$ cat config.mk
export PLATFORM = ihp-sg13g2
export DESIGN_NAME = vga_sync_gen
export DESIGN_NICKNAME = d
export VERILOG_FILES = /design/src/rtl/vga_sync_gen.sv
export SDC_FILE = /design/constraint.sdc
export NUM_CORES = 1
export LEC_CHECK = 0
export BUFFER_PORTS_ARGS = -buffer_cell sg13g2_buf_2
export CORE_ASPECT_RATIO = 0.9
export CORE_MARGIN = 24
export CORE_UTILIZATION = 40
export CTS_BUF_LIST = sg13g2_buf_2 sg13g2_buf_4 sg13g2_buf_8
export DETAILED_ROUTE_END_ITERATION = 8
export HOLD_SLACK_MARGIN = 0.1
export PLACE_DENSITY = 0.64
export SLEW_MARGIN = 20
export SYNTH_ARGS = -nofsm -noshare
export SYNTH_HDL_FRONTEND = slang
export SYNTH_SLANG_ARGS = --single-unit
$ cat constraint.sdc
create_clock -name clk -period 2.15 [get_ports clk]
set_clock_uncertainty 0.2 [all_clocks]
set_input_delay 0.215 -clock clk [delete_from_list [all_inputs] [get_ports clk]]
set_output_delay 0.215 -clock clk [all_outputs]
set_load 0.02 [all_outputs]
$ cat src/rtl/vga_sync_gen.sv
// Raster timing generator: x/y counters advanced by pixel_tick, registered syncs/video_on, line/frame strobes.
// Optional VGA_SYNC_FRAME_CNT_EN adds a 16-bit frame counter output frame_cnt.
module vga_sync_gen #(
  parameter int H_DISPLAY = 640,
  parameter int H_FRONT   = 16,
  parameter int H_SYNC    = 96,
  parameter int H_BACK    = 48,
  parameter int V_DISPLAY = 480,
  parameter int V_FRONT   = 10,
  parameter int V_SYNC    = 2,
  parameter int V_BACK    = 33,
  parameter bit SYNC_POL  = 1'b0,
  parameter int CNT_W     = 10
) (
  input  logic             clk,
  input  logic             reset_n,
  input  logic             pixel_tick,
  output logic [CNT_W-1:0] x,
  output logic [CNT_W-1:0] y,
  output logic             hsync,
  output logic             vsync,
  output logic             video_on,
  output logic             line_tick,
  output logic             frame_tick
`ifdef VGA_SYNC_FRAME_CNT_EN
  ,
  output logic [15:0]      frame_cnt
`endif
);

  localparam int H_TOTAL = H_DISPLAY + H_FRONT + H_SYNC + H_BACK;
  localparam int V_TOTAL = V_DISPLAY + V_FRONT + V_SYNC + V_BACK;

  localparam logic [CNT_W-1:0] H_LAST     = CNT_W'(H_TOTAL - 1);
  localparam logic [CNT_W-1:0] V_LAST     = CNT_W'(V_TOTAL - 1);
  localparam logic [CNT_W-1:0] H_VIS      = CNT_W'(H_DISPLAY);
  localparam logic [CNT_W-1:0] V_VIS      = CNT_W'(V_DISPLAY);
  localparam logic [CNT_W-1:0] H_SYNC_ON  = CNT_W'(H_DISPLAY + H_FRONT);
  localparam logic [CNT_W-1:0] H_SYNC_OFF = CNT_W'(H_DISPLAY + H_FRONT + H_SYNC);
  localparam logic [CNT_W-1:0] V_SYNC_ON  = CNT_W'(V_DISPLAY + V_FRONT);
  localparam logic [CNT_W-1:0] V_SYNC_OFF = CNT_W'(V_DISPLAY + V_FRONT + V_SYNC);

  logic [CNT_W-1:0] x_next;
  logic [CNT_W-1:0] y_next;
  logic             x_last;
  logic             y_last;
  logic             h_active;
  logic             v_active;

  assign x_last = (x == H_LAST);
  assign y_last = (y == V_LAST);

  always_comb begin
    x_next = x + 1'b1;
    y_next = y;
    if (x_last) begin
      x_next = '0;
      y_next = y_last ? '0 : y + 1'b1;
    end
  end

  // Syncs and video_on decode the next position so they line up with x/y.
  assign h_active = (x_next >= H_SYNC_ON) && (x_next < H_SYNC_OFF);
  assign v_active = (y_next >= V_SYNC_ON) && (y_next < V_SYNC_OFF);

  assign line_tick  = reset_n & pixel_tick & x_last;
  assign frame_tick = line_tick & y_last;

  always_ff @(posedge clk) begin
    if (!reset_n) begin
      x        <= '0;
      y        <= '0;
      hsync    <= ~SYNC_POL;
      vsync    <= ~SYNC_POL;
      video_on <= 1'b0;
    end else if (pixel_tick) begin
      x        <= x_next;
      y        <= y_next;
      hsync    <= h_active ? SYNC_POL : ~SYNC_POL;
      vsync    <= v_active ? SYNC_POL : ~SYNC_POL;
      video_on <= (x_next < H_VIS) && (y_next < V_VIS);
    end
  end

`ifdef VGA_SYNC_FRAME_CNT_EN
  always_ff @(posedge clk) begin
    if (!reset_n) begin
      frame_cnt <= '0;
    end else if (frame_tick) begin
      frame_cnt <= frame_cnt + 16'd1;
    end
  end
`endif

endmodule
# Word level (Yosys, flattened, before mapping)
# Index checks and enable logic that the tools add are counted.
# totals
output_inout_bits,25
wordCells,26
in_bits,3
reg_bits,23
# op_classes
bitwise,3
order_cmp,6
eq_ne,2
add_sub_neg,2
n_reduce_logical,3
mux,5
# ops
op,n
2-to-1 mux 10 bit,3
adder 10 x 1 -> 10 bit (second input constant),2
== test 10 bit (second input constant),2
less-than comparator 10 bit (second input constant),2
less-than comparator 10 x 9 -> 1 bit (second input constant),2
>= comparator 10 bit (second input constant),1
>= comparator 10 x 9 -> 1 bit (second input constant),1
bitwise AND 1 bit,3
logical AND 1 bit,3
2-to-1 mux 1 bit,2

# Longest topological paths before layout
# Gate-level depths: netlist of run 1.
# depth
ltp_word,6
ltp_mapped,7
depth_no_buf,6

# Least setup slack after synthesis of run 1
# Ideal clock, no wire load.
# synth_timing
path_kind,register to register
from,reg x[8]
to,reg video_on
t_arrival_ns,1.184
period_less_slack_ns,1.501
setup_slack_ns,0.649
n_path_buf,0
path_stages_with_launch,7
setup_ns,0.117
t_required_ns,1.833
path_cell_list,dfrbpq_1 nand3b_1 or4_1 nor2_2 xor2_1 a221oi_1 a21o_1
# synth_via
elab_chain_cells,4
word_cells_on_any_way,7
cone_classes,1 x add/sub; 2 x order compare; 1 x eq/ne; 2 x mux; 1 x reduce/logical
# synth_lines
item,line_no,text
start: declaration,18,"output logic [CNT_W-1:0] x,"
start signal: assignment,77,x <= x_next;
adder 10 x 1 -> 10 bit or == test 10 bit (tied branches),"54, 50",
2-to-1 mux 10 bit,56,if (x_last) begin
less-than comparator 10 bit or less-than comparator 10 x 9 -> 1 bit (tied branches),81,video_on <= (x_next < H_VIS) && (y_next < V_VIS);
logical AND 1 bit *,81,
end signal: assignment,81,
end: declaration,22,"output logic video_on,"
# Mark *: on every way between the ends. The rest lies on a longest branch, timed or not.
# A chain may end at the register's enable or synchronous reset.

# Final worst setup path of run 1
# layout_timing
from,reg x[7]
to,out frame_tick
# layout_via
elab_chain_cells,3
# layout_lines
item,line_no,text
== test 10 bit,50,assign x_last = (x == H_LAST);
bitwise AND 1 bit,66,assign line_tick = reset_n & pixel_tick & x_last;
bitwise AND 1 bit,67,assign frame_tick = line_tick & y_last;
end: declaration,24,output logic frame_tick
# No other way between the ends.

==> results of run 1 <==
[synthesized netlist by cell type (all sizes together)]
cell type	number
a21o	1
a21oi	4
a221oi	1
a22oi	5
and2	20
and3	2
and4	2
buf	6
dfrbpq	23
inv	7
mux2	2
nand2	14
nand3	8
nand3b	1
nand4	7
nor2	8
nor2b	11
nor3	5
nor4	5
o21ai	5
or2	4
or4	1
tiehi	1
xnor2	10
xor2	7
[state kept, by name, summed over array words and instances (netlist names)]
register / flops
hsync: 1
video_on: 1
x: 10
y: 10
vsync: 1
[through the flow]
stage	total power [uW]	hold WS, ns	instance area [um^2]	std cells
2_1_floorplan	616.9	0.1346	2654	182
3_3_place_gp	630.5	0.08787	2910	211
3_5_place_dp	630.9	0.09372	2910	211
4_1_cts	812.1	0.1078	3005	218
5_1_grt	831.7	0.1263	3005	218
6_report	805.1	0.1027	3005	218
[area by class of cell]
type | count | area share
clock inverters | 1 | 0.001812
repair buffers | 36 | 0.1063
flip-flops and latches | 23 | 0.3750
multi-input cells | 123 | 0.4245
tie cells | 23 | 0.05556
inverters | 7 | 0.01268
clock buffers | 5 | 0.02415
[worst max-delay path, cell delays in order (launching register included)]
cell and delay (ns):
dfrbpq_1 0.24, nand3b_1 0.22, nor4_2 0.29, and2_1 0.21, nand2_1 0.09, nor2_1 0.07
buf_2 0.13
[layout by cell type, fill, tap and decap left out, types with 2 or more instances in the layout]
cell type and count:
buf_4 5, nor2_1 7, nor4_1 4, nor2b_1 11
xor2_1 7, mux2_1 2, buf_2 27, nor3_1 4
nand2_1 14, and4_1 2, and3_1 2, nand4_1 7
tiehi 23, or2_1 4, a21oi_1 4, nand3_1 8
inv_1 8, a22oi_1 5, o21ai_1 5, xnor2_1 10
buf_1 8, and2_1 20, dfrbpq_1 23
[power by group through the flow]
stage	Sequential (uW)	Clock (uW)	Combinational, uW
2_1_floorplan	595	0	22.3
3_3_place_gp	592	0	38.8
3_5_place_dp	592	0	38.6
4_1_cts	585	187	40.0
5_1_grt	585	202	45.1
6_report	585	181	39.7
[worst max-delay path by stage]
stage / start / to / depth (start not counted)
2_1_floorplan: x[8] / video_on / 6
3_3_place_gp: x[9] / video_on / 6
3_5_place_dp: x[0] / frame_tick / 6
4_1_cts: x[0] / frame_tick / 6
5_1_grt: x[0] / frame_tick / 6
6_report: x[7] / frame_tick / 6
[metal layers]
metal | track usage | part of all wire | up-vias
Metal1 | - | - | 661
Metal4 | 0 | 0.015 | 0
Metal5 | 0 | 0 | -
Metal3 | 0.06197 | 0.42 | 18
Metal2 | 0.1064 | 0.57 | 490
[cell families after synthesis]
group / count (synthesis) / share of synthesized area
flops: 23 / 0.4517
buf+inv: 13 / 0.03418
other cells: 1 / 0.002909
simple gates: 88 / 0.3324
xor+xnor: 17 / 0.09892
compound gates: 16 / 0.06538
mux: 2 / 0.01455
==> impl_metrics.tcl, run 1 <==
set metrics [dict create \
    status "complete, no violations" \
    intPower_uw 683.3 \
    reg2reg_from "x[7]" \
    clock_sinks 23 \
    cts_buffers 5 \
    postLayoutSetupSlackWorst_ns 0.2951 \
    cts.hold.buffers_added 1 \
    end_kind "output pin" \
    setup_tns_ns 0 \
    synth_top_cells_by_area "dfrbpq_1, and2_1, xnor2_1" \
    synth-seq-cells 23 \
    crit_fanout 7 \
    h-tree-depth 2 \
    slew_viol_final 0 \
    grt_overflow 0 \
    cts_buffer_depth 2 \
    p_comb_frac 0.049 \
    netSwitchingFraction 0.1511 \
    dr_wl_metal3_mm 1.961 \
    synth_top_cell_by_area "dfrbpq_1" \
    synth-seq-area-share 0.4517 \
    ir_drop_mv 2.124 \
    wirelength_mm 4.689 \
    grt_antenna_before_repair 0 \
    grt_max_degree 9 \
    cts_tree "built" \
    syn_area_um2 2495 \
    synth.distinct_cells 29 \
    min_path_cells 2 \
    min_path_type "reg2reg" \
    die-height_um 122.9 \
    max-cap-violations 0 \
    die-area_um2 16130 \
    hpwl_mm 3.741 \
    metal2_length_mm 2.660 \
    postCtsSetupRepairBufs 0 \
    hold_viol 0 \
    rr_endpoint "video_on" \
    start_util 0.4183 \
    avgSynthCellArea_um2 15.59 \
    vias 1169 \
    cp.arrival_ns 1.44 \
    drt_pass1_iterations 4 \
    die_w_um 131.2 \
    worst_setup_path_start_kind "register" \
    cts_resized 0 \
    setup_viol 0 \
    reg2regPathDepth 6 \
    post-route-util 0.5038 \
    port_buffers 27 \
    p_sw_uw 121.6 \
    pre_cts_ws_ns 0.5156 \
    hp-start "vsync" \
    final_layout_size_suffix_gt1_frac 0.1606 \
    path_clk_slew_ns 0.04 \
    ios 28 \
    hold_path_end "vsync" \
    core_area_um2 5964 \
    required_ns 1.74 \
    powerDensity_nw_per_um2 268.0 \
    route.metal4.wl_um 68 \
    worstSetupPathType "reg2out" \
    root_buffer "buf_4" \
    grt_first_pass_wirelength_mm 7.416 \
    gp_congestion 0.4808 \
    drtIter0Drc 90 \
    num_rows 19 \
    avgRoutedWirePerCell_um 21.51 \
    relSlewSlack 0.8731 \
    power_frac_clock 0.224 \
    r2r_slack_ns 0.53 \
    grtUsageTotal 0.04085 \
    drc_errors 0 \
    rsz0062_at_grt "false" \
    antenna_left 0 \
    drv_fanout 0 \
    tapCellCount 0 \
    viasPerCell 5.362 \
    p_seq_frac 0.726 \
    clkLatencyLatePin_ns 0.19 \
    synth_top_area_share 0.4517 \
    layout.nets 222 \
    areaGrowthSynthToFinish_pct 20.44 \
    seq_area_um2 1127 \
    min_period_over_period 0.8628 \
    fmax_mhz 539.1 \
    fill_cells 356 \
    grt_pass1_vias 1187 \
    multi_input_area_um2 1276 \
    fin_crit_ns 1.855 \
    p_leak_uw 0.1959 \
    worstMarginPinSlew_ns 0.3182 \
    postSynthCellCount 160 \
    diodes 0 \
    yosysWarnings 1 \
]
No activity file was read; power rests on OpenSTA's default activity.
==> run 2: changes to the inputs <==
--- a/config.mk
+++ b/config.mk
@@ -6,13 +6,14 @@
 export NUM_CORES = 1
 export LEC_CHECK = 0
 export BUFFER_PORTS_ARGS = -buffer_cell sg13g2_buf_2
-export CORE_ASPECT_RATIO = 0.9
+export CORE_ASPECT_RATIO = 1.25
 export CORE_MARGIN = 24
 export CORE_UTILIZATION = 40
 export CTS_BUF_LIST = sg13g2_buf_2 sg13g2_buf_4 sg13g2_buf_8
 export DETAILED_ROUTE_END_ITERATION = 8
 export HOLD_SLACK_MARGIN = 0.1
 export PLACE_DENSITY = 0.64
+export SETUP_SLACK_MARGIN = 0.3
 export SLEW_MARGIN = 20
 export SYNTH_ARGS = -nofsm -noshare
 export SYNTH_HDL_FRONTEND = slang
==> impl_metrics.tcl, run 2 (synthesis results as in run 1) <==
set metrics [dict create \
    final_layout_size_suffix_gt1_frac 0.1607 \
    top_layer "Metal4" \
    required_ns 1.74 \
    rr_endpoint "video_on" \
    grt_first_pass_wirelength_mm 7.603 \
    powerDensity_nw_per_um2 264.0 \
    reg2reg_from "x[7]" \
    p_sw_uw 122.0 \
    num_rows 22 \
    die_w_um 118.6 \
    clock_sinks 23 \
    h-tree-depth 2 \
    hold_path_end "hsync" \
    netSwitchingFraction 0.1515 \
    port_buffers 27 \
    vias 1202 \
    worst_setup_path_start_kind "register" \
    end_kind "output pin" \
    grtUsageTotal 0.04270 \
    wirelength_mm 4.784 \
    cts_buffers 5 \
    cts_tree "built" \
    start_util 0.4252 \
    cp.arrival_ns 1.27 \
    root_buffer "buf_4" \
    drc_errors 0 \
    areaGrowthSynthToFinish_pct 22.25 \
    final_cell_mix "buf_2, dfrbpq_1, tiehi" \
    fill_cells 368 \
    route.metal4.wl_um 89 \
    worstSetupPathType "reg2out" \
    power_frac_clock 0.225 \
    path_clk_slew_ns 0.04 \
    setup_tns_ns 0 \
    die-height_um 136.3 \
    avgRoutedWirePerCell_um 21.36 \
    min_period_over_period 0.7847 \
    status "complete, no violations" \
    intPower_uw 683.0 \
    ir_drop_mv 2.504 \
    gp_congestion 0.4997 \
    hpwl_mm 3.731 \
    fin_crit_ns 1.687 \
    layout.nets 228 \
    fmax_mhz 592.7 \
    ios 28 \
    min_path_type "reg2reg" \
    diodes 0 \
    slew_viol_final 0 \
    dr_wl_metal3_mm 2.020 \
    r2r_slack_ns 0.50 \
    grt_overflow 0 \
    max-cap-violations 0 \
    p_comb_frac 0.049 \
    p_seq_frac 0.726 \
    core_area_um2 5868 \
    viasPerCell 5.366 \
    reg_top3 "x: 10 flops, y: 10 flops" \
    multi_input_area_um2 1276 \
    cts_buffer_depth 2 \
    setup_viol 0 \
    reg2regPathDepth 7 \
    finalPower_uw 805.2 \
    crit_fanout 7 \
    layout_commonest_cell "buf_2" \
    tapCellCount 0 \
    clkLatencyLatePin_ns 0.19 \
    p_leak_uw 0.1820 \
    antenna_left 0 \
    min_path_cells 2 \
    worstMarginPinSlew_ns 0.3443 \
    relSlewSlack 0.8627 \
    hold_viol 0 \
    grt_antenna_before_repair 0 \
    grt_pass1_vias 1241 \
    grt_max_degree 9 \
    metal2_length_mm 2.674 \
    seq_area_um2 1127 \
    drt_pass1_iterations 4 \
    die-area_um2 16170 \
    drv_fanout 0 \
    hp-start "hsync" \
    rsz0062_at_grt "false" \
    drtIter0Drc 53 \
]
[run 2: cell count changes in the layout (fill, tap and decap cells not counted)]
cell,change
buf_1,+5
buf_2,+1
[run 2: layer usage]
layer   up-vias  global-route usage
Metal3       17             0.06480
Metal1      668                   -
Metal5        -                   0
Metal4        0                   0
Metal2      517              0.1123
[run 2: worst max path at each step]
stage	slack [ns]	start	end
floorplan	0.65	x[8]	video_on
global placement	0.54	x[0]	frame_tick
detailed placement	0.52	x[7]	video_on
CTS	0.38	x[7]	frame_tick
global route	0.33	x[7]	frame_tick
finish	0.46	x[7]	frame_tick
[run 2: through the flow]
step / worst slack, ns / instance area, um^2 / std cells / hold WS, ns / util
floorplan: 0.6489 / 2654 / 182 / 0.1346 / -
global route: 0.3336 / 3050 / 224 / 0.1310 / 0.5198
global placement: 0.5353 / 2903 / 210 / 0.09328 / 0.4947
CTS: 0.3765 / 3005 / 218 / 0.1043 / 0.5121
detailed placement: 0.5154 / 2903 / 210 / 0.08971 / 0.4947
finish: 0.4629 / 3050 / 224 / 0.1011 / 0.5198
[run 2: critical path, stage by stage, from the launching register on]
cell and delay, ns:
dfrbpq_1 0.25, nand3b_1 0.18, nor4_2 0.19, and2_1 0.18, nand2_1 0.09, nor2_1 0.07
buf_2 0.13
[run 2: area by class of cell]
type                       instances  share of cell area
tie                               23             0.05473
multi-input combinational        123              0.4182
inverter                           7             0.01249
sequential                        23              0.3694
clock inverter                     1            0.001785
timing repair buffer              42              0.1196
clock buffer                       5             0.02380
[run 2: repair_timing]
item                                   4_1_cts  5_1_grt
pin swaps                                    1        1
gates cloned                                 0        0
gates resized for setup                      0        0
endpoints found under the hold margin        2        0
setup buffers                                1        6
setup endpoints to repair                    1        1
hold buffers                                 1        0
[run 2: power by group through the flow]
stage               Combinational (uW)  Sequential (uW)  Clock (uW)
global placement                  38.0              592           0
detailed placement                37.6              592           0
finish                            39.2              585         181
floorplan                         22.3              595           0
CTS                               39.2              584         190
global route                      43.7              585         207
